This design was run with a modified .lib file in place of the original IHP SG13G2 PDK's. Gate delays, capacitances and power were changed (see the excerpt below), so these are not the results of the original IHP SG13G2. The PDK's .lef, .gds and wire RC files are unchanged.

$ cat src/rtl/pulse_pkg.sv
// Shared types and width helpers for the SPGD pulse metric accumulator.
package pulse_pkg;

  typedef enum logic [2:0] {
    IDLE     = 3'd0,
    SETTLE_A = 3'd1,
    ACC_A    = 3'd2,
    WAIT_B   = 3'd3,
    SETTLE_B = 3'd4,
    ACC_B    = 3'd5
  } pulse_state_e;

  // Accumulator width: a full-scale sample times the maximum count cannot overflow it.
  function automatic int acc_width(input int adc_w, input int cnt_w);
    return adc_w + cnt_w;
  endfunction

endpackage

$ cat src/rtl/pulse_phase_acc.sv
// One perturbation window: settle-sample discard, saturating sample counter and
// sign-extended accumulator, cleared between pairs.
module pulse_phase_acc import pulse_pkg::*; #(
  parameter int ADC_WIDTH = 14,
  parameter int CNT_WIDTH = 12,
  parameter int SKIP      = 4
) (
  input  logic                                clk,
  input  logic                                rst,
  input  logic                                clr,
  input  logic                                en,
  input  logic signed [ADC_WIDTH-1:0]         adc_data,
  output logic signed [ADC_WIDTH+CNT_WIDTH-1:0] sum,
  output logic [CNT_WIDTH-1:0]                count,
  output logic                                sat,
  output logic                                settled
);

  localparam int ACC_WIDTH = acc_width(ADC_WIDTH, CNT_WIDTH);
  localparam logic [CNT_WIDTH-1:0] SKIP_C  = CNT_WIDTH'(SKIP);
  localparam logic [CNT_WIDTH-1:0] CNT_MAX = {CNT_WIDTH{1'b1}};
  localparam logic [CNT_WIDTH-1:0] CNT_ONE = {{(CNT_WIDTH-1){1'b0}}, 1'b1};

  logic [CNT_WIDTH-1:0]        skip_cnt_r;
  logic [CNT_WIDTH-1:0]        count_r;
  logic signed [ACC_WIDTH-1:0] sum_r;
  logic                        sat_r;
  logic                        skip_done_s;
  logic [CNT_WIDTH:0]          skip_nxt_s;
  logic signed [ACC_WIDTH-1:0] adc_ext_s;

  assign skip_done_s = (skip_cnt_r >= SKIP_C);
  assign skip_nxt_s  = {1'b0, skip_cnt_r} + {{CNT_WIDTH{1'b0}}, 1'b1};
  // High when the current enabled edge completes (or has completed) the settle phase.
  assign settled     = skip_done_s || (skip_nxt_s >= {1'b0, SKIP_C});
  assign adc_ext_s   = {{CNT_WIDTH{adc_data[ADC_WIDTH-1]}}, adc_data};

  assign sum   = sum_r;
  assign count = count_r;
  assign sat   = sat_r;

  // Settle counting, then saturating accumulation of enabled samples.
  always_ff @(posedge clk) begin
    if (rst || clr) begin
      skip_cnt_r <= {CNT_WIDTH{1'b0}};
      count_r    <= {CNT_WIDTH{1'b0}};
      sum_r      <= {ACC_WIDTH{1'b0}};
      sat_r      <= 1'b0;
    end else if (en) begin
      if (!skip_done_s) begin
        skip_cnt_r <= skip_cnt_r + CNT_ONE;
      end else if (count_r == CNT_MAX) begin
        sat_r <= 1'b1;
      end else begin
        sum_r   <= sum_r + adc_ext_s;
        count_r <= count_r + CNT_ONE;
      end
    end
  end

endmodule

$ cat src/rtl/pulse_metric_acc.sv
// Pair FSM, protocol checking and published result registers for the SPGD
// receive path; one pulse_phase_acc per perturbation window.
module pulse_metric_acc import pulse_pkg::*; #(
  parameter int ADC_WIDTH = 14,
  parameter int CNT_WIDTH = 12,
  parameter int SKIP      = 4
) (
  input  logic                                  clk,
  input  logic                                  rst,
  input  logic                                  A,
  input  logic                                  B,
  input  logic signed [ADC_WIDTH-1:0]           adc_data,
  output logic signed [ADC_WIDTH+CNT_WIDTH-1:0] sum_a,
  output logic signed [ADC_WIDTH+CNT_WIDTH-1:0] sum_b,
  output logic [CNT_WIDTH-1:0]                  count_a,
  output logic [CNT_WIDTH-1:0]                  count_b,
  output logic signed [ADC_WIDTH+CNT_WIDTH:0]   diff,
  output logic                                  valid,
  output logic                                  sat,
  output logic                                  err
);

  localparam int ACC_WIDTH = acc_width(ADC_WIDTH, CNT_WIDTH);

  pulse_state_e state_r, state_s;
  logic en_a_s, en_b_s, err_s, pub_s, clr_s;
  logic settled_a_s, settled_b_s, sat_a_s, sat_b_s;
  logic blocked_r;
  logic signed [ACC_WIDTH-1:0] acc_a_s, acc_b_s;
  logic [CNT_WIDTH-1:0]        cnt_a_s, cnt_b_s;

  logic signed [ACC_WIDTH-1:0] sum_a_r, sum_b_r;
  logic [CNT_WIDTH-1:0]        count_a_r, count_b_r;
  logic signed [ACC_WIDTH:0]   diff_r;
  logic                        valid_r, sat_r, err_r;

  assign clr_s = err_s || pub_s;

  pulse_phase_acc #(.ADC_WIDTH(ADC_WIDTH), .CNT_WIDTH(CNT_WIDTH), .SKIP(SKIP)) u_acc_a (
    .clk(clk), .rst(rst), .clr(clr_s), .en(en_a_s), .adc_data(adc_data),
    .sum(acc_a_s), .count(cnt_a_s), .sat(sat_a_s), .settled(settled_a_s)
  );

  pulse_phase_acc #(.ADC_WIDTH(ADC_WIDTH), .CNT_WIDTH(CNT_WIDTH), .SKIP(SKIP)) u_acc_b (
    .clk(clk), .rst(rst), .clr(clr_s), .en(en_b_s), .adc_data(adc_data),
    .sum(acc_b_s), .count(cnt_b_s), .sat(sat_b_s), .settled(settled_b_s)
  );

  // Next-state, window enables, protocol errors and publish request.
  always_comb begin
    state_s = state_r;
    en_a_s  = 1'b0;
    en_b_s  = 1'b0;
    err_s   = 1'b0;
    pub_s   = 1'b0;
    case (state_r)
      IDLE: begin
        // A stuck high across an error must drop before a new pair may start.
        if (A && !blocked_r) begin
          en_a_s  = 1'b1;
          state_s = settled_a_s ? ACC_A : SETTLE_A;
        end else begin
          state_s = IDLE;
        end
      end
      SETTLE_A, ACC_A: begin
        if (A && B) begin
          err_s   = 1'b1;
          state_s = IDLE;
        end else if (A) begin
          en_a_s  = 1'b1;
          state_s = settled_a_s ? ACC_A : SETTLE_A;
        end else begin
          state_s = WAIT_B;
        end
      end
      WAIT_B: begin
        if (A) begin
          err_s   = 1'b1;
          state_s = IDLE;
        end else if (B) begin
          en_b_s  = 1'b1;
          state_s = settled_b_s ? ACC_B : SETTLE_B;
        end else begin
          state_s = WAIT_B;
        end
      end
      SETTLE_B, ACC_B: begin
        if (A) begin
          err_s   = 1'b1;
          state_s = IDLE;
        end else if (B) begin
          en_b_s  = 1'b1;
          state_s = settled_b_s ? ACC_B : SETTLE_B;
        end else begin
          pub_s   = 1'b1;
          state_s = IDLE;
        end
      end
      default: begin
        state_s = IDLE;
      end
    endcase
  end

  // State, strobes, error blocking and the published result registers.
  always_ff @(posedge clk) begin
    if (rst) begin
      state_r   <= IDLE;
      blocked_r <= 1'b0;
      valid_r   <= 1'b0;
      err_r     <= 1'b0;
      sat_r     <= 1'b0;
      sum_a_r   <= {ACC_WIDTH{1'b0}};
      sum_b_r   <= {ACC_WIDTH{1'b0}};
      count_a_r <= {CNT_WIDTH{1'b0}};
      count_b_r <= {CNT_WIDTH{1'b0}};
      diff_r    <= {(ACC_WIDTH+1){1'b0}};
    end else begin
      state_r <= state_s;
      valid_r <= pub_s;
      err_r   <= err_s;
      if (err_s && A) begin
        blocked_r <= 1'b1;
      end else if (!A) begin
        blocked_r <= 1'b0;
      end
      if (pub_s) begin
        sum_a_r   <= acc_a_s;
        sum_b_r   <= acc_b_s;
        count_a_r <= cnt_a_s;
        count_b_r <= cnt_b_s;
        sat_r     <= sat_a_s || sat_b_s;
        diff_r    <= {acc_a_s[ACC_WIDTH-1], acc_a_s} - {acc_b_s[ACC_WIDTH-1], acc_b_s};
      end
    end
  end

  assign sum_a   = sum_a_r;
  assign sum_b   = sum_b_r;
  assign count_a = count_a_r;
  assign count_b = count_b_r;
  assign diff    = diff_r;
  assign valid   = valid_r;
  assign sat     = sat_r;
  assign err     = err_r;

endmodule

$ cat config.mk
export PLATFORM = ihp-sg13g2
export DESIGN_NAME = pulse_metric_acc
export DESIGN_NICKNAME = d
export VERILOG_FILES = /design/src/rtl/pulse_pkg.sv /design/src/rtl/pulse_phase_acc.sv /design/src/rtl/pulse_metric_acc.sv
export SDC_FILE = /design/constraint.sdc
export NUM_CORES = 1
export LEC_CHECK = 0
export BUFFER_PORTS_ARGS = -buffer_cell sg13g2_buf_2
export CORE_MARGIN = 25
export CORE_UTILIZATION = 40
export CTS_CLUSTER_SIZE = 7
export DETAILED_ROUTE_END_ITERATION = 16
export LIB_FILES = /design/modified/sg13g2_stdcell_typ_1p20V_25C.lib
export PLACE_DENSITY_LB_ADDON = 0.25
export SYNTH_ARGS = -nofsm -noshare
export SYNTH_HDL_FRONTEND = slang
export SYNTH_SLANG_ARGS = --single-unit
$ cat constraint.sdc
create_clock -name clk -period 1.8 [get_ports clk]
set_input_delay 0.09 -clock clk [delete_from_list [all_inputs] [get_ports clk]]
set_output_delay 0.09 -clock clk [all_outputs]
set_load 0.01 [all_outputs]
$ cat ihp-sg13g2_excerpts/config.mk
# From ihp-sg13g2/config.mk (excerpt)
# The design's config.mk overrides what is set with ?=.
export DONT_USE_CELLS += \
sg13g2_lgcp_1 \
sg13g2_sighold \
sg13g2_slgcp_1 \
sg13g2_dfrbp_2
export MIN_ROUTING_LAYER    ?= Metal2
export MAX_ROUTING_LAYER    ?= Metal5
$ cat ihp-sg13g2_excerpts/tech.lef
# From ihp-sg13g2/lef/sg13g2_tech.lef (excerpt)
LAYER Metal1
  TYPE ROUTING ;
  DIRECTION HORIZONTAL ;
  PITCH 0.42 ;
  WIDTH 0.16 ;
END Metal1
LAYER Metal2
  TYPE ROUTING ;
  DIRECTION VERTICAL ;
  PITCH 0.48 ;
  WIDTH 0.20 ;
END Metal2
LAYER Metal3
  TYPE ROUTING ;
  DIRECTION HORIZONTAL ;
  PITCH 0.42 ;
  WIDTH 0.20 ;
END Metal3
LAYER Metal4
  TYPE ROUTING ;
  DIRECTION VERTICAL ;
  PITCH 0.48 ;
  WIDTH 0.20 ;
END Metal4
LAYER Metal5
  TYPE ROUTING ;
  DIRECTION HORIZONTAL ;
  PITCH 0.42 ;
  WIDTH 0.20 ;
END Metal5
# From ihp-sg13g2/lef/sg13g2_stdcell.lef (excerpt)
SITE CoreSite
  CLASS CORE ;
  SIZE 0.48 BY 3.78 ;
END CoreSite
$ cat ihp-sg13g2_excerpts/setRC.tcl
# From ihp-sg13g2/setRC.tcl (excerpt)
# Resistance in kohm and capacitance in pF, per um of wire. Final timing uses extracted values instead.
set_layer_rc -layer Metal2 -resistance 2.53519E-03 -capacitance 1.69121E-04
set_layer_rc -layer Metal3 -resistance 1.54329E-03 -capacitance 1.82832E-04
set_layer_rc -layer Metal4 -resistance 6.31424E-04 -capacitance 1.66454E-04
set_layer_rc -layer Metal5 -resistance 6.84051E-04 -capacitance 8.57431E-05
set_wire_rc -signal -resistance 2.07259E-03 -capacitance 1.73072E-04
set_wire_rc -clock -resistance 2.48603E-03 -capacitance 1.44812E-04
$ cat ihp-sg13g2_excerpts/modified/cells.lib
/* modified .lib: these are not the original PDK's values */
/* An excerpt, not the whole library; the values are the modified ones that the flow read. It holds,
   for a selection of cell families, the type with the most instances after synthesis (run 1). Some
   cells of the worst setup path after layout (run 1) are included. Delay tables are given for some
   arcs of that path, cut to the rows and columns near its slews and loads. Where several tables fit
   an arc's edges, the slowest sets its delay; tables that set no delay on this path are left out.
   The other tables are samples, cut to their first index points. Everything else is left out. */
/* /design/modified/sg13g2_stdcell_typ_1p20V_25C.lib (modified) */
library (sg13g2_stdcell_typ_1p20V_25C) {
  delay_model : table_lookup;
  capacitive_load_unit (1,pf);
  leakage_power_unit : "1pW";
  time_unit : "1ns";
  voltage_unit : "1V";
  nom_voltage : 1.2;
  power_lut_template (POWER_7x7ds1) {
    variable_1 : input_transition_time;
    variable_2 : total_output_net_capacitance;
  }
  lu_table_template (TIMING_DELAY_7x7ds1) {
    variable_1 : input_net_transition;
    variable_2 : total_output_net_capacitance;
  }
  power_lut_template (passive_POWER_7x1ds1) {
    variable_1 : input_transition_time;
  }
  cell (sg13g2_a221oi_1) {
    area : 14.5152;
    pin (Y) {
      direction : "output";
      function : "!((A1*A2)+(B1*B2)+C1)";
      timing () {
        related_pin : "B2";
        timing_sense : negative_unate;
        timing_type : combinational;
        when : "(A1 * !A2 * B1 * !C1)";
        cell_fall (TIMING_DELAY_7x7ds1) {
          index_1 ("0.0966, 0.174, 0.3294");
          index_2 ("0.001, 0.0234");
          values ( \
            "0.0504043, 0.114736", \
            "0.0632677, 0.135277", \
            "0.0815056, 0.169302" \
          );
        }
      }
    }
    pin (A1) {
      direction : "input";
      capacitance : 0.00287755;
    }
    pin (A2) {
      direction : "input";
      capacitance : 0.0029124;
    }
    pin (B1) {
      direction : "input";
      capacitance : 0.00283679;
    }
    pin (B2) {
      direction : "input";
      capacitance : 0.00292997;
    }
    pin (C1) {
      direction : "input";
      capacitance : 0.00277022;
    }
  }
  cell (sg13g2_a22oi_1) {
    area : 10.8486;
    cell_leakage_power : 120.813;
    pin (Y) {
      direction : "output";
      function : "!((A1*A2)+(B1*B2))";
    }
    pin (A1) {
      direction : "input";
      capacitance : 0.0030105;
    }
    pin (A2) {
      direction : "input";
      capacitance : 0.00300282;
    }
    pin (B1) {
      direction : "input";
      capacitance : 0.00294673;
    }
    pin (B2) {
      direction : "input";
      capacitance : 0.00292493;
    }
  }
  cell (sg13g2_and2_1) {
    area : 9.072;
    cell_leakage_power : 187.15;
    pin (X) {
      direction : "output";
      function : "(A*B)";
      timing () {
        related_pin : "A";
        timing_sense : positive_unate;
        timing_type : combinational;
        cell_rise (TIMING_DELAY_7x7ds1) {
          index_1 ("0.0186, 0.0966");
          index_2 ("0.001, 0.0234, 0.039");
          values ( \
            "0.0483972, 0.0986099, 0.130513", \
            "0.0718957, 0.122819, 0.154667" \
          );
        }
      }
    }
    pin (A) {
      direction : "input";
      capacitance : 0.00249171;
    }
    pin (B) {
      direction : "input";
      capacitance : 0.0024854;
    }
  }
  cell (sg13g2_buf_1) {
    area : 7.2576;
    cell_leakage_power : 145.618;
    pin (X) {
      direction : "output";
      function : "A";
      timing () {
        related_pin : "A";
        timing_sense : positive_unate;
        timing_type : combinational;
        cell_rise (TIMING_DELAY_7x7ds1) {
          index_1 ("0.0186, 0.0966, 0.174");
          index_2 ("0.001, 0.0234, 0.039");
          values ( \
            "0.0367787, 0.0853331, 0.117579", \
            "0.061401, 0.110429, 0.142727", \
            "0.0768031, 0.126376, 0.158614" \
          );
        }
      }
    }
    pin (A) {
      direction : "input";
      capacitance : 0.00174281;
    }
  }
  cell (sg13g2_dfrbpq_1) {
    area : 48.9888;
    cell_leakage_power : 709.617;
    pin (Q) {
      direction : "output";
      function : "IQ";
      timing () {
        related_pin : "CLK";
        timing_sense : non_unate;
        timing_type : rising_edge;
        cell_fall (TIMING_DELAY_7x7ds1) {
          index_1 ("0.0186, 0.0966");
          index_2 ("0.001, 0.0234, 0.039, 0.0648");
          values ( \
            "0.0987424, 0.133836, 0.155988, 0.19255", \
            "0.122812, 0.157986, 0.180226, 0.216769" \
          );
        }
      }
    }
    pin (CLK) {
      direction : "input";
      capacitance : 0.00218805;
      internal_power () {
        rise_power (passive_POWER_7x1ds1) {
          index_1 ("0.0186, 0.0966");
          values ( \
            "0.00729089, 0.00703593" \
          );
        }
      }
    }
    pin (D) {
      direction : "input";
      capacitance : 0.0011215;
    }
    pin (RESET_B) {
      direction : "input";
      capacitance : 0.00401846;
    }
    ff (IQ,IQN) {
      clear : "RESET_B'";
      clocked_on : "CLK";
      next_state : "D";
    }
  }
  cell (sg13g2_inv_1) {
    area : 5.4432;
    cell_leakage_power : 65.5233;
    pin (Y) {
      direction : "output";
      function : "!(A)";
      timing () {
        related_pin : "A";
        timing_sense : negative_unate;
        timing_type : combinational;
        cell_rise (TIMING_DELAY_7x7ds1) {
          index_1 ("0.0186, 0.0966");
          index_2 ("0.001, 0.0234, 0.039");
          values ( \
            "0.0222099, 0.0916887, 0.138388", \
            "0.0430201, 0.137569, 0.186129" \
          );
        }
      }
    }
    pin (A) {
      direction : "input";
      capacitance : 0.00240866;
    }
  }
  cell (sg13g2_mux2_1) {
    area : 18.144;
    cell_leakage_power : 275.9;
    pin (X) {
      direction : "output";
      function : "(!S*A0)+(S*A1)";
      timing () {
        related_pin : "A0";
        timing_sense : positive_unate;
        timing_type : combinational;
        cell_rise (TIMING_DELAY_7x7ds1) {
          index_1 ("0.0186, 0.0966");
          index_2 ("0.001, 0.0234, 0.039");
          values ( \
            "0.055989, 0.106037, 0.137495", \
            "0.081157, 0.13144, 0.162967" \
          );
        }
      }
    }
    pin (A0) {
      direction : "input";
      capacitance : 0.00230786;
    }
    pin (A1) {
      direction : "input";
      capacitance : 0.00239423;
    }
    pin (S) {
      direction : "input";
      capacitance : 0.00419176;
    }
  }
  cell (sg13g2_nand2_1) {
    area : 7.2576;
    cell_leakage_power : 73.9335;
    pin (Y) {
      direction : "output";
      function : "!(A*B)";
    }
    pin (A) {
      direction : "input";
      capacitance : 0.00236646;
    }
    pin (B) {
      direction : "input";
      capacitance : 0.00244206;
    }
  }
  cell (sg13g2_nand3b_1) {
    area : 12.7008;
    pin (Y) {
      direction : "output";
      function : "!(!A_N*B*C)";
      timing () {
        related_pin : "A_N";
        timing_sense : positive_unate;
        timing_type : combinational;
        cell_fall (TIMING_DELAY_7x7ds1) {
          index_1 ("0.0186, 0.0966, 0.174");
          index_2 ("0.001, 0.0234");
          values ( \
            "0.0715792, 0.201214", \
            "0.101246, 0.230899", \
            "0.119504, 0.249226" \
          );
        }
      }
    }
    pin (A_N) {
      direction : "input";
      capacitance : 0.0018225;
    }
    pin (B) {
      direction : "input";
      capacitance : 0.00243793;
    }
    pin (C) {
      direction : "input";
      capacitance : 0.00245167;
    }
  }
  cell (sg13g2_nor2_1) {
    area : 7.2576;
    cell_leakage_power : 106.971;
    pin (Y) {
      direction : "output";
      function : "!(A+B)";
      internal_power () {
        related_pin : "B";
        rise_power (POWER_7x7ds1) {
          index_1 ("0.0186, 0.0966, 0.174");
          index_2 ("0.001, 0.0234");
          values ( \
            "0.0015888, 0.00188597", \
            "0.00152947, 0.00170581", \
            "0.00163907, 0.00169008" \
          );
        }
      }
    }
    pin (A) {
      direction : "input";
      capacitance : 0.00249336;
    }
    pin (B) {
      direction : "input";
      capacitance : 0.00239363;
    }
  }
  cell (sg13g2_nor2b_2) {
    area : 12.7008;
    pin (Y) {
      direction : "output";
      function : "!(A+!B_N)";
      timing () {
        related_pin : "B_N";
        timing_sense : positive_unate;
        timing_type : combinational;
        cell_fall (TIMING_DELAY_7x7ds1) {
          index_1 ("0.0186, 0.0966");
          index_2 ("0.001, 0.0468");
          values ( \
            "0.0455322, 0.0843551", \
            "0.069446, 0.108951" \
          );
        }
      }
    }
    pin (A) {
      direction : "input";
      capacitance : 0.00465075;
    }
    pin (B_N) {
      direction : "input";
      capacitance : 0.00219799;
    }
  }
  cell (sg13g2_o21ai_1) {
    area : 9.072;
    cell_leakage_power : 153.234;
    pin (Y) {
      direction : "output";
      function : "!((A1+A2)*B1)";
      timing () {
        related_pin : "A1";
        timing_sense : negative_unate;
        timing_type : combinational;
        cell_rise (TIMING_DELAY_7x7ds1) {
          index_1 ("0.0186, 0.0966");
          index_2 ("0.001, 0.0234");
          values ( \
            "0.051468, 0.172193", \
            "0.0734182, 0.197145" \
          );
        }
      }
    }
    pin (A1) {
      direction : "input";
      capacitance : 0.00276467;
    }
    pin (A2) {
      direction : "input";
      capacitance : 0.00273929;
    }
    pin (B1) {
      direction : "input";
      capacitance : 0.0026319;
    }
  }
  cell (sg13g2_or3_1) {
    area : 12.7008;
    cell_leakage_power : 129.238;
    pin (X) {
      direction : "output";
      function : "(A+B+C)";
      timing () {
        related_pin : "B";
        timing_sense : positive_unate;
        timing_type : combinational;
        cell_rise (TIMING_DELAY_7x7ds1) {
          index_1 ("0.0186, 0.0966");
          index_2 ("0.039, 0.0648, 0.108");
          values ( \
            "0.120515, 0.170519, 0.25429", \
            "0.148205, 0.198262, 0.281997" \
          );
        }
      }
    }
    pin (A) {
      direction : "input";
      capacitance : 0.00264611;
    }
    pin (B) {
      direction : "input";
      capacitance : 0.00257818;
    }
    pin (C) {
      direction : "input";
      capacitance : 0.00245114;
    }
  }
  cell (sg13g2_tiehi) {
    area : 7.2576;
    cell_leakage_power : 65.6147;
    pin (L_HI) {
      direction : "output";
      function : "1";
    }
  }
  cell (sg13g2_xnor2_1) {
    area : 14.5152;
    cell_leakage_power : 194.767;
    pin (Y) {
      direction : "output";
      function : "!(A^B)";
      timing () {
        related_pin : "A";
        timing_sense : non_unate;
        timing_type : combinational;
        cell_rise (TIMING_DELAY_7x7ds1) {
          index_1 ("0.0186, 0.0966, 0.174");
          index_2 ("0.001, 0.0234");
          values ( \
            "0.0495005, 0.169638", \
            "0.0745634, 0.198911", \
            "0.090133, 0.224194" \
          );
        }
      }
      internal_power () {
        related_pin : "B";
        rise_power (POWER_7x7ds1) {
          index_1 ("0.0186, 0.0966, 0.174");
          index_2 ("0.001, 0.0234");
          values ( \
            "0.00604554, 0.00602042", \
            "0.00578928, 0.00590909", \
            "0.00579352, 0.00591969" \
          );
        }
      }
    }
    pin (A) {
      direction : "input";
      capacitance : 0.00444121;
    }
    pin (B) {
      direction : "input";
      capacitance : 0.00401976;
    }
  }
}
# results with the modified .lib
Word-level counts from Yosys, hierarchy flattened
Index checks and enable logic that the tools add are counted.
{"block": "word_totals", "input_bits": 18, "wordCells": 86, "reg_bits": 212, "output_inout_bits": 106}
{"block": "classes", "bitwise_logic": 4, "n_lt_le_gt_ge": 4, "reduce_logical": 19, "add_sub_neg": 9, "n_mux": 24, "n_eq_ne": 8}
{"operator": "$add 26x14->26", "n": 2}
{"operator": "$add 12x1->12 const B", "n": 4}
{"operator": "$sub 26x26->27", "n": 1}
{"operator": "$add 12x1->13 const B", "n": 2}
{"operator": "$ge 13x3->1 const B", "n": 2}
{"operator": "$eq 12x12->1 const B", "n": 2}
{"operator": "$ge 12x3->1 const B", "n": 2}
{"operator": "$mux 1", "n": 13}
{"operator": "$mux 3", "n": 4}
{"operator": "$pmux 3 s4", "n": 1}
{"operator": "$reduce_and 3->1", "n": 4}
{"operator": "$mux 2", "n": 4}
{"operator": "$eq 3x2->1 const B", "n": 2}
{"operator": "$eq 3x3->1 const B", "n": 2}
{"operator": "$logic_or 1x1->1", "n": 5}
{"operator": "$not 1->1", "n": 4}
{"operator": "$pmux 1 s2", "n": 2}
{"operator": "$reduce_and 2->1", "n": 2}
{"operator": "$reduce_or 2->1", "n": 2}
{"operator": "$eq 3x1->1 const B", "n": 1}
{"operator": "$logic_and 1x1->1", "n": 3}
{"operator": "$logic_not 3->1", "n": 1}
{"operator": "$reduce_or 3->1", "n": 1}
{"operator": "$ne 2x1->1 const B", "n": 1}
{"operator": "$logic_not 1->1", "n": 1}

Logic depth before layout (Yosys ltp)
Gate-level depths: netlist (run 1).
{"block": "depth", "depth_word": 7, "depth_mapped": 14, "depth_no_buf": 11}

Hierarchy
From an unflattened synthesis (run 1), not the netlist that was laid out.
{"block": "hier_totals", "cells_unflattened": 1614, "hier_area_um2": 23537.5}
{"mod": "pulse_metric_acc", "area_per_inst_um2": 11243.6, "cells_per_inst": 774, "seq_area_each_um2": 5388.8, "n_inst": 1}
{"mod": "pulse_phase_acc (u_acc_b)", "area_per_inst_um2": 6245.0, "cells_per_inst": 421, "seq_area_each_um2": 2498.4, "n_inst": 1}
{"mod": "pulse_phase_acc (u_acc_a)", "area_per_inst_um2": 6048.8, "cells_per_inst": 419, "seq_area_each_um2": 2498.4, "n_inst": 1}

Worst setup path after synthesis (run 1)
Ideal clock, no wire load.
{"block": "synth_path", "path_type": "register -> register", "from": "reg u_acc_b.sum_r[0] (netlist: u_acc_b.sum[0])", "to": "reg diff_r[25] (netlist: diff[25])", "t_arrival_ns": 1.156, "t_required_ns": 1.720, "path_stages_with_launch": 15, "setup_time_ns": 0.080, "slack_ns": 0.564, "path_buffers": 3, "synth_period_minus_slack_ns": 1.236, "cell_sequence": "dfrbpq_1 > buf_8 > nor2b_2 > o21ai_1 > a21o_1 > or3_1 > buf_4 > a21o_1 > a221oi_1 > nand2b_1 > a221oi_1 > buf_4 > a221oi_1 > nand3b_1 > nand3_1"}
{"block": "synth_via", "elab_chain_cells": 1}
{"element": "start: declaration", "line": "pulse_phase_acc.sv:26", "source": "logic signed [ACC_WIDTH-1:0] sum_r;"}
{"element": "start signal: assignment", "line": "pulse_phase_acc.sv:47", "source": "sum_r <= {ACC_WIDTH{1'b0}};"}
{"element": "start signal: assignment", "line": "pulse_phase_acc.sv:55", "source": "sum_r <= sum_r + adc_ext_s;"}
{"element": "$sub 26x26->27", "line": "pulse_metric_acc.sv:134", "source": "diff_r <= {acc_a_s[ACC_WIDTH-1], acc_a_s} - {acc_b_s[ACC_WIDTH-1], acc_b_s};"}
{"element": "end signal: assignment", "line": "pulse_metric_acc.sv:118", "source": "diff_r <= {(ACC_WIDTH+1){1'b0}};"}
{"element": "end signal: assignment", "line": "pulse_metric_acc.sv:134"}
{"element": "end: declaration", "line": "pulse_metric_acc.sv:34", "source": "logic signed [ACC_WIDTH:0] diff_r;"}
No other way between the ends.
A chain may end at the register's enable or synchronous reset.

Final worst setup path (run 1)
Same ends and word-level chain as after synthesis.

Use of the excerpt's cells after synthesis (run 1)
{"lib_cell": "dfrbpq_1", "n": 212, "total_area_um2": 10385.6}
{"lib_cell": "nor2_1", "n": 169, "total_area_um2": 1226.5}
{"lib_cell": "inv_1", "n": 138, "total_area_um2": 751.2}
{"lib_cell": "buf_1", "n": 108, "total_area_um2": 783.8}
{"lib_cell": "a22oi_1", "n": 101, "total_area_um2": 1095.7}
{"lib_cell": "nand2_1", "n": 83, "total_area_um2": 602.4}
{"lib_cell": "xnor2_1", "n": 76, "total_area_um2": 1103.2}
{"lib_cell": "o21ai_1", "n": 57, "total_area_um2": 517.1}
{"lib_cell": "and2_1", "n": 39, "total_area_um2": 353.8}
{"lib_cell": "mux2_1", "n": 20, "total_area_um2": 362.9}
{"lib_cell": "a221oi_1", "n": 19, "total_area_um2": 275.8}
{"lib_cell": "nand3b_1", "n": 15, "total_area_um2": 190.5}
{"lib_cell": "or3_1", "n": 10, "total_area_um2": 127.0}
{"lib_cell": "nor2b_2", "n": 1, "total_area_um2": 12.7}
{"lib_cell": "tiehi", "n": 1, "total_area_um2": 7.3}
{"lib_cell": "other types (18)", "n": 327, "total_area_um2": 3480.0}
{"lib_cell": "total", "n": 1376, "total_area_um2": 21275.5}

Cell delays on the worst setup path of the routed design (run 1)
Loads are pin plus wire capacitance. Wire resistance can move a delay away from a plain table lookup.
{"block": "layout_path_start", "path_type": "register -> register", "launch_clock_arrival_ns": 0.1881}
{"lib_cell": "dfrbpq_1", "pins": "CLK->Q", "edge_in_out": "rise->fall", "wire_delay_in_ns": 0.0000, "input_transition_ns": 0.0157, "fanout": 6, "load_cap_pF": 0.0257, "cell_delay_ns": 0.1361, "out_arrival_ns": 0.3242}
{"lib_cell": "nor2b_2", "pins": "B_N->Y", "edge_in_out": "fall->fall", "wire_delay_in_ns": 0.0002, "input_transition_ns": 0.0541, "fanout": 2, "load_cap_pF": 0.0090, "cell_delay_ns": 0.0633, "out_arrival_ns": 0.3877}
{"lib_cell": "o21ai_1", "pins": "A1->Y", "edge_in_out": "fall->rise", "wire_delay_in_ns": 0.0001, "input_transition_ns": 0.0214, "fanout": 4, "load_cap_pF": 0.0208, "cell_delay_ns": 0.1589, "out_arrival_ns": 0.5466}
{"lib_cell": "a21o_1", "pins": "A1->X", "edge_in_out": "rise->rise", "wire_delay_in_ns": 0.0003, "input_transition_ns": 0.1780, "fanout": 2, "load_cap_pF": 0.0083, "cell_delay_ns": 0.1049, "out_arrival_ns": 0.6518}
{"lib_cell": "or3_1", "pins": "B->X", "edge_in_out": "rise->rise", "wire_delay_in_ns": 0.0001, "input_transition_ns": 0.0317, "fanout": 6, "load_cap_pF": 0.0418, "cell_delay_ns": 0.1297, "out_arrival_ns": 0.7816}
{"lib_cell": "nand3_1", "pins": "B->Y", "edge_in_out": "rise->fall", "wire_delay_in_ns": 0.0017, "input_transition_ns": 0.1225, "fanout": 3, "load_cap_pF": 0.0112, "cell_delay_ns": 0.1434, "out_arrival_ns": 0.9267}
{"lib_cell": "nand3_1", "pins": "C->Y", "edge_in_out": "fall->rise", "wire_delay_in_ns": 0.0001, "input_transition_ns": 0.1176, "fanout": 2, "load_cap_pF": 0.0092, "cell_delay_ns": 0.0910, "out_arrival_ns": 1.0179}
{"lib_cell": "a21oi_1", "pins": "A2->Y", "edge_in_out": "rise->fall", "wire_delay_in_ns": 0.0000, "input_transition_ns": 0.0674, "fanout": 2, "load_cap_pF": 0.0125, "cell_delay_ns": 0.0710, "out_arrival_ns": 1.0889}
{"lib_cell": "a221oi_1", "pins": "A1->Y", "edge_in_out": "fall->rise", "wire_delay_in_ns": 0.0001, "input_transition_ns": 0.0680, "fanout": 6, "load_cap_pF": 0.0310, "cell_delay_ns": 0.2475, "out_arrival_ns": 1.3365}
{"lib_cell": "a221oi_1", "pins": "B2->Y", "edge_in_out": "rise->fall", "wire_delay_in_ns": 0.0006, "input_transition_ns": 0.2750, "fanout": 4, "load_cap_pF": 0.0137, "cell_delay_ns": 0.1217, "out_arrival_ns": 1.4589}
{"lib_cell": "nand3b_1", "pins": "A_N->Y", "edge_in_out": "fall->fall", "wire_delay_in_ns": 0.0001, "input_transition_ns": 0.0881, "fanout": 1, "load_cap_pF": 0.0034, "cell_delay_ns": 0.1116, "out_arrival_ns": 1.5706}
{"lib_cell": "nand3_1", "pins": "B->Y", "edge_in_out": "fall->rise", "wire_delay_in_ns": 0.0000, "input_transition_ns": 0.0540, "fanout": 1, "load_cap_pF": 0.0028, "cell_delay_ns": 0.0447, "out_arrival_ns": 1.6153}
{"block": "layout_path_end", "t_arrival_ns": 1.6153, "t_required_ns": 1.9138, "slack_ns": 0.2985}

# results with the modified .lib
==> tab_implementation.tex, run 1 <==
\begin{tabular}{lr}
\hline
Metric & Value \\
\hline
\multicolumn{2}{l}{\textbf{Power}} \\
\quad Power density over cell area & 330 mW/mm\^{}2 \\
\quad Pwr Total & 8320 uW \\
\quad Total leakage power & 2.06 uW \\
\quad Peak supply drop & 10700 uV \\
\multicolumn{2}{l}{\textbf{Detailed routing}} \\
\quad Antenna viol nets, final & 0 \\
\quad Metal4 Wirelength & 859 um \\
\quad Uppermost signal routing layer after detailed routing & Metal4 \\
\quad Wl on Metal2 & 22.4 mm \\
\quad Number of search-and-repair iterations in the first detailed-routing pass & 5 \\
\quad Average detailed-routed wire length per instance & 24.7 um \\
\quad DR WL Metal3 & 18.8 mm \\
\quad Overall routed net length & 42.1 mm \\
\quad \# DRC & 0 \\
\quad Detailed-route via count & 9469 \\
\quad Drt first-iter violations & 480 \\
\quad Vias per Instance & 5.54 \\
\multicolumn{2}{l}{\textbf{STA}} \\
\quad Top achievable clock speed & 666 MHz \\
\quad Count of endpoints failing hold in the final timing report & 0 \\
\quad Final max-slew violation count & 0 \\
\quad Worst setup skew after layout & 0.00452 ns \\
\quad Number of setup violations in the final report & 0 \\
\quad Unrepaired setup endpoints after global routing & false \\
\quad Final clock period utilization by the worst path & 83.4\% \\
\quad Slew of the pin with the lowest slew margin & 0.285 ns \\
\quad Fin crit period & 1.50 ns \\
\quad Pins over their fanout limit & 0 \\
\quad Max-slew headroom at the worst pin & 88.7\% \\
\quad Setup TNS & 0 ns \\
\multicolumn{2}{l}{\textbf{Hold path}} \\
\quad Cell depth of the worst min-delay path & 3 \\
\quad Type of the most critical hold path & in -> reg \\
\quad Worst Hold Launch & rst \\
\quad Terminating pin of the worst hold path & blocked\_r \\
\multicolumn{2}{l}{\textbf{Status}} \\
\quad Result of the run & completed \\
\multicolumn{2}{l}{\textbf{Setup path}} \\
\quad Largest driver fanout on the critical path & 6 \\
\quad Worst setup slack for register-to-register paths & 0.30 ns \\
\quad R2R Path End & diff[25] \\
\quad Critical setup path kind & reg -> reg \\
\quad Critical register-to-register path startpoint & u\_acc\_b.sum[0] \\
\quad Path depth of the worst reg2reg path & 11 \\
\quad Most frequent cell on the critical path & nand3\_1 \\
\quad Data required, critical path & 1.91 ns \\
\quad Family with the most delay on the worst path & compound AO/OA/AOI/OAI gates \\
\quad CP Buf/Inv Count & 0 \\
\quad Critical Path Max Stage Delay & 0.25 ns \\
\quad Cell-by-cell trace of the critical path & nor2b\_2 > o21ai\_1 > a21o\_1 > or3\_1 > nand3\_1 > nand3\_1 > a21oi\_1 > a221oi\_1 > a221oi\_1 > nand3b\_1 > nand3\_1 \\
\quad Crit start category & register \\
\quad Setup crit end kind & register \\
\quad Arrival @ worst endpoint & 1.62 ns \\
\quad Master of the slowest instance on the critical path & a221oi\_1 \\
\multicolumn{2}{l}{\textbf{Synth}} \\
\quad Unique cell type count in the Yosys netlist & 33 \\
\quad Top post-synthesis cells by area & dfrbpq\_1 49\%, nor2\_1 5.8\%, xnor2\_1 5.2\% \\
\quad Per-instance average area after synthesis & 15.5 sq um \\
\quad Post-synth top area cell & dfrbpq\_1 \\
\quad Area of the mapped netlist & 0.0213 sq mm \\
\quad Synthesis warning total & 1 \\
\quad Yosys top cell area share & 48.8\% \\
\quad Cells after synthesis & 1376 \\
\quad Portion of the post-synthesis area used by sequential elements & 48.8\% \\
\quad Count of state elements after synthesis & 212 \\
\multicolumn{2}{l}{\textbf{Floorplanning}} \\
\quad Placeable core region & 0.0521 sq mm \\
\quad Die area & 0.0788 sq mm \\
\quad \# Taps & 0 \\
\quad Die W & 281 um \\
\quad Initial standard-cell utilization of the core & 40.8\% \\
\quad Boundary Pins & 124 \\
\quad Std cell rows & 60 \\
\quad Y dimension of the die & 281 um \\
\multicolumn{2}{l}{\textbf{Global route}} \\
\quad Global-route wire length before repair & 64.9 mm \\
\quad Maximum number of pins on one net before global-route repair & 9 \\
\quad Via count of the first global-routing pass & 9701 \\
\quad Global-route congestion overflow total & 0 \\
\quad Total global-route track usage & 7.00\% \\
\quad Initial antenna violation count & 0 \\
\multicolumn{2}{l}{\textbf{Clock network}} \\
\quad Clk Tree Root Cell & buf\_8 \\
\quad Clock network latency to the later pin of the worst-skew pair & 0.19 ns \\
\quad Number of buffers inserted by post-CTS setup repair & 0 \\
\quad Post-CTS Hold Buffers & 0 \\
\quad CTS tree & built \\
\quad Max Buffers Root-to-Sink & 3 \\
\quad Total clock sinks & 212 \\
\quad Register clock-pin slew on the reported worst setup and hold paths & 0.02 ns \\
\quad Number of buffers created by CTS & 40 \\
\quad Number of resized instances in the post-cts repair step & 0 \\
\quad CTS H-Tree Depth & 3 \\
\multicolumn{2}{l}{\textbf{Finish}} \\
\quad Diodes inserted & 0 \\
\quad Summed area of non-filler cells in the final layout & 0.0252 sq mm \\
\quad Fillers & 3114 \\
\quad Post-layout nets & 1726 \\
\quad Most frequent cells in the layout & 212 x dfrbpq\_1, 212 x tiehi, 169 x nor2\_1, 138 x inv\_1, 132 x buf\_2 \\
\quad Post-layout util & 48.4\% \\
\quad Share of final-layout standard cells stronger than drive strength 1 & 10.4\% \\
\quad Layout overhead on the synthesized area & 18.6\% \\
\multicolumn{2}{l}{\textbf{Placement}} \\
\quad Total placed instance area & 0.0235 sq mm \\
\quad Port bufs & 123 \\
\quad Post-detail-place hpwl & 33.6 mm \\
\quad Final estimated routing congestion in global placement & 0.495 \\
\multicolumn{2}{l}{\textbf{Job}} \\
\quad Max cap viols & 0 \\
\hline
\end{tabular}
[flip-flops by register name, indices dropped and copies added, names as in the netlist, 26 cells and up]
register	count
diff	27
sum_a	26
sum_b	26
u_acc_a.sum	26
u_acc_b.sum	26
[tightest hold or removal path, cell delays in order]
cell and delay, ns:
buf_2 0.05, nand2b_1 0.07, a21oi_1 0.02
[metrics by stage]
stage	cells	setup slack, ns	hold slack [ns]
finish	1708	0.298	0.0573
global route	1708	0.0996	0.0417
CTS	1708	0.294	0.0275
detailed placement	1666	0.315	0.169
global placement	1666	0.358	0.166
floorplan	1587	0.564	0.158
[worst max path at each step]
stage	from	end	slack (ns)	depth (start not counted)
4_1_cts	u_acc_b.sum[0]	diff[24]	0.29	11
3_3_place_gp	adc_data[1]	u_acc_a.sum[15]	0.36	14
3_5_place_dp	u_acc_b.sum[0]	diff[24]	0.32	11
5_1_grt	u_acc_b.sum[0]	diff[24]	0.1	11
2_1_floorplan	u_acc_b.sum[0]	diff[25]	0.56	14
6_report	u_acc_b.sum[0]	diff[25]	0.30	11
[report_power, final]
| part | switching, uW | internal (uW) |
|---|---|---|
| clock | 1250 | 2610 |
| combinational | 167 | 55.1 |
| sequential | 7.64 | 4230 |
| total | 1430 | 6890 |
[cell families after synthesis]
family	synth area share, %
AND/OR/NAND/NOR	20.5
multiplexers	1.71
XOR/XNOR	8.66
flip-flops	48.8
other	0.0341
buffers and inverters	8.60
AO/OA/AOI/OAI	11.6
[area by class of cell]
type,count,area (sq um),share of cell area [%]
timing repair buffer,212,1780,7.05
clock buffer,42,1710,6.78
sequential,212,10400,41.2
inverter,139,758,3.01
multi-input combinational,891,9060,35.9
tie,212,1540,6.10
[metal layers]
layer	vias to the layer above	GRT usage (%)
Metal1	5143	-
Metal2	4162	17.1
Metal3	164	11.4
Metal5	-	0
Metal4	0	0.0110
[cell usage after synthesis]
cell	count
inv_2	1
or2_1	6
o21ai_1	57
buf_8	3
nand3_1	46
and4_1	5
nor4_1	12
nor2b_2	1
buf_2	19
nor3_1	27
a21oi_1	48
buf_4	3
dfrbpq_1	212
xnor2_1	76
nand3b_1	15
inv_1	138
nor3_2	1
mux2_1	20
a221oi_1	19
a21o_1	12
a22oi_1	101
and3_1	10
nor2b_1	25
nand2_1	83
or4_1	2
or3_1	10
nand2b_1	39
and2_1	39
tiehi	1
nand4_1	17
nor2_1	169
xor2_1	51
buf_1	108
Power figures use the tool's default switching activity.
==> run 2, diff against run 1 <==
- ABC_AREA: unset -> 1
- clock period: 1.8 -> 1.5 ns (I/O delays scaled with it)
# results with the modified .lib
==> run 2 against run 1 <==
Net effect: worst setup slack worse by 0.15 ns; critical path type unchanged; die area grew 3.2%; flip-flop and latch count is the same.
==> tab_implementation.tex, run 2 <==
\begin{tabular}{lr}
\hline
Metric & Value \\
\hline
\multicolumn{2}{l}{\textbf{Setup path}} \\
\quad Master of the slowest instance on the critical path & dfrbpq\_1 \\
\quad Crit start category & register \\
\quad Critical Path Max Stage Delay & 0.17 ns (-0.08 ns) \\
\quad Arrival @ worst endpoint & 1.46 ns (-0.16 ns) \\
\quad Setup crit end kind & register \\
\quad Most frequent cell on the critical path & nor2b\_2 \\
\quad Critical setup path kind & reg -> reg \\
\quad Largest driver fanout on the critical path & 5 (-1) \\
\quad Data required, critical path & 1.61 ns (-0.30 ns) \\
\multicolumn{2}{l}{\textbf{Floorplanning}} \\
\quad Std cell rows & 61 (+1.7\%) \\
\quad Die W & 285 um (+1.6\%) \\
\quad Boundary Pins & 124 (unchanged) \\
\quad \# Taps & 0 (unchanged) \\
\quad Initial standard-cell utilization of the core & 40.9\% (+0.11 points) \\
\quad Die area & 0.0813 sq mm (+3.2\%) \\
\quad Y dimension of the die & 285 um (+1.6\%) \\
\quad Placeable core region & 0.0540 sq mm (+3.6\%) \\
\multicolumn{2}{l}{\textbf{STA}} \\
\quad Worst setup skew after layout & 0.00844 ns (+0.00392 ns) \\
\quad Number of setup violations in the final report & 0 (unchanged) \\
\quad Max-slew headroom at the worst pin & 92.3\% (+3.6 points) \\
\quad Slew of the pin with the lowest slew margin & 0.194 ns (-0.0907 ns) \\
\quad Count of endpoints failing hold in the final timing report & 0 (unchanged) \\
\quad Final max-slew violation count & 0 (unchanged) \\
\quad Setup TNS & 0 ns (unchanged) \\
\quad Pins over their fanout limit & 0 (unchanged) \\
\quad Final clock period utilization by the worst path & 89.8\% (+6.4 points) \\
\quad Unrepaired setup endpoints after global routing & false \\
\quad Final hold slack & 0.0307 ns (-0.0267 ns) \\
\quad Top achievable clock speed & 742 MHz (+11\%) \\
\quad Fin crit period & 1.35 ns (-0.155 ns) \\
\multicolumn{2}{l}{\textbf{Finish}} \\
\quad Number of standard cells in the final layout excluding fillers & 1976 (+16\%) \\
\quad Layout overhead on the synthesized area & 19.2\% \\
\quad Number of flip-flops in the largest register & 27 (unchanged) \\
\quad Diodes inserted & 0 (unchanged) \\
\quad Post-layout nets & 1994 (+16\%) \\
\quad Summed area of non-filler cells in the final layout & 0.0264 sq mm (+4.5\%) \\
\quad Most frequent cells in the layout & 334 x nor2\_1, 253 x inv\_1, 212 x dfrbpq\_1, 212 x tiehi, 153 x a21oi\_1 \\
\quad Share of final-layout standard cells stronger than drive strength 1 & 15.0\% (+4.6 points) \\
\quad Fillers & 3217 (+3.3\%) \\
\quad Post-layout util & 48.8\% (+0.41 points) \\
\quad Commonest non-fill, non-tap cell in the layout & nor2\_1 \\
\multicolumn{2}{l}{\textbf{Clock network}} \\
\quad Number of buffers created by CTS & 40 (unchanged) \\
\quad CTS tree & built \\
\quad Clk Tree Root Cell & buf\_8 \\
\quad Max Buffers Root-to-Sink & 3 (unchanged) \\
\quad CTS H-Tree Depth & 3 (unchanged) \\
\quad Register clock-pin slew on the reported worst setup and hold paths & 0.02 ns (about the same) \\
\quad Clock network latency to the later pin of the worst-skew pair & 0.19 ns (about the same) \\
\quad Total clock sinks & 212 (unchanged) \\
\multicolumn{2}{l}{\textbf{Synth}} \\
\quad Per-instance average area after synthesis & 14.0 sq um (-9.3\%) \\
\quad Portion of the post-synthesis area used by sequential elements & 47.0\% (-1.8 points) \\
\quad Count of state elements after synthesis & 212 (unchanged) \\
\quad Cells after synthesis & 1575 (+14\%) \\
\quad Synthesis warning total & 1 (unchanged) \\
\quad Most used standard cell by instance count after synthesis & nor2\_1 \\
\quad List of most frequent post-synthesis cells & 337 x nor2\_1, 253 x inv\_1, 212 x dfrbpq\_1 \\
\quad Post-synth top area cell & dfrbpq\_1 \\
\quad Unique cell type count in the Yosys netlist & 36 (+9.1\%) \\
\quad Yosys top cell area share & 47.0\% (-1.8 points) \\
\quad Top\_reg\_cell synth & dfrbpq\_1 \\
\quad Top post-synthesis cells by area & dfrbpq\_1 47\%, nor2\_1 11\%, a21oi\_1 6.3\% \\
\quad Area of the mapped netlist & 0.0221 sq mm (+3.9\%) \\
\multicolumn{2}{l}{\textbf{Power}} \\
\quad Power density over cell area & 382 mW/mm\^{}2 (+16\%) \\
\quad Peak supply drop & 10500 uV (-1.7\%) \\
\quad Switching Power & 1770 uW (+24\%) \\
\quad Switching portion of total power & 17.6\% (+0.46 points) \\
\quad Clock power frac & 46.2\% (-0.2 points) \\
\quad Comb power frac & 3.3\% (+0.6 points) \\
\quad Seq pwr share & 50.5\% (-0.5 points) \\
\quad Internal portion of total power & 8290 uW (+20\%) \\
\quad Total leakage power & 2.13 uW (+3.5\%) \\
\multicolumn{2}{l}{\textbf{Placement}} \\
\quad Post-detail-place hpwl & 34.9 mm (+4.0\%) \\
\quad Placed cell count & 1932 (+16\%) \\
\quad Final estimated routing congestion in global placement & 0.508 (+2.7\%) \\
\quad Port bufs & 123 (unchanged) \\
\quad Total placed instance area & 0.0246 sq mm (+4.6\%) \\
\multicolumn{2}{l}{\textbf{Global route}} \\
\quad Global-route congestion overflow total & 0 (unchanged) \\
\quad Gr busiest metal & Metal2 \\
\quad Global-route Metal3 utilization & 11.4\% (-0.045 points) \\
\quad Total global-route track usage & 7.05\% (+0.051 points) \\
\quad Metal4 Track Usage GR & 0\% (-0.011 points) \\
\quad Via count of the first global-routing pass & 10.7k (+10\%) \\
\quad Global-route wire length before repair & 68.7 mm (+5.9\%) \\
\quad Maximum number of pins on one net before global-route repair & 9 (unchanged) \\
\quad Initial antenna violation count & 0 (unchanged) \\
\quad Global-route Metal2 utilization & 17.4\% (+0.29 points) \\
\multicolumn{2}{l}{\textbf{Detailed routing}} \\
\quad Average detailed-routed wire length per instance & 22.0 um (-11\%) \\
\quad Vias per Instance & 5.24 (-5.4\%) \\
\quad Detailed-route via count & 10.4k (+9.4\%) \\
\quad \# DRC & 0 (unchanged) \\
\quad Antenna viol nets, final & 0 (unchanged) \\
\quad Number of search-and-repair iterations in the first detailed-routing pass & 4 (-1) \\
\quad Drt first-iter violations & 507 (+5.6\%) \\
\quad Overall routed net length & 43.5 mm (+3.3\%) \\
\multicolumn{2}{l}{\textbf{Status}} \\
\quad Result of the run & completed \\
\multicolumn{2}{l}{\textbf{Job}} \\
\quad Max cap viols & 0 (unchanged) \\
\multicolumn{2}{l}{\textbf{Hold path}} \\
\quad Type of the most critical hold path & in -> reg \\
\hline
\end{tabular}
==> run 2: cell count changes after synthesis, moves of 33 or more <==
cell / change
a21oi_1: +105
a22oi_1: -82
and2_1: -36
buf_1: -68
inv_1: +115
nand2_1: +48
nand3_1: -42
nor2_1: +168
nor2b_2: +33
nor3_1: +38
xnor2_1: -39
==> run 2: path summary, 6_finish.rpt <==
check | start | slack [ns] | cells past startpoint | to
setup reg to reg | u_acc_b.sum[2] | 0.15 | 28 | diff[25]
hold / removal | adc_data[0] | 0.03 | 3 | u_acc_a.sum[0]
setup / recovery | u_acc_b.sum[2] | 0.15 | 28 | diff[25]
hold reg to reg | u_acc_a.skip_cnt_r[11] | 0.17 | 1 | u_acc_a.skip_cnt_r[11]
==> run 2: critical path, delay by kind of cell (launching register included) <==
kind / cells / cell delay [ns]
and+or+nand+nor: 26 / 1.03
DFF: 1 / 0.17
AOI/OAI and AO/OA: 1 / 0.05
buffers and inverters: 1 / 0.02
==> run 2: cells by family (layout without fill, tap and decap cells) <==
| group | Yosys count | count (layout) | share of synthesized area (%) |
|---|---|---|---|
| XOR/XNOR | 62 | 62 | 4.07 |
| flip-flops | 212 | 212 | 47.0 |
| AND/OR/NAND/NOR | 686 | 686 | 26.1 |
| AO/OA/AOI/OAI | 285 | 285 | 12.5 |
| other | 1 | 212 | 0.0328 |
| buffers and inverters | 329 | 519 | 10.3 |
==> run 2: stage by stage <==
stage          power [uW]  worst slack [ns]
2_1_floorplan        5360             0.327
3_3_place_gp         5430             0.178
3_5_place_dp         5440             0.147
4_1_cts             10200             0.136
5_1_grt             10500           0.00481
6_report            10100             0.153
==> run 2: power by group through the flow <==
stage	clock [uW]	combinational [uW]	sequential, uW
6_report	4650	333	5090
5_1_grt	4990	386	5080
4_1_cts	4760	326	5090
3_5_place_dp	0	323	5110
3_3_place_gp	0	319	5110
2_1_floorplan	0	244	5110
==> run 2: repair_timing <==
item                       in CTS  in global routing
hold endpoints to repair        2                  0
resized for setup               0                  4
hold buffers                    1                  0
setup buffers                   0                  1
setup endpoints to repair       0                  7
==> run 2: final cells by class <==
type	instances	area, sq um	area share [%]
flip-flops and latches	212	10400	39.4
multi-input cells	1033	9450	35.9
repair buffers	206	1740	6.60
clock buffers	42	1710	6.49
tie cells	212	1540	5.84
inverters	271	1530	5.80
==> run 2: per-layer routing <==
layer	routed length (um)	share of wire, %
Metal2	23700	54
Metal3	19100	44
Metal4	710	1.6
Metal5	0	0
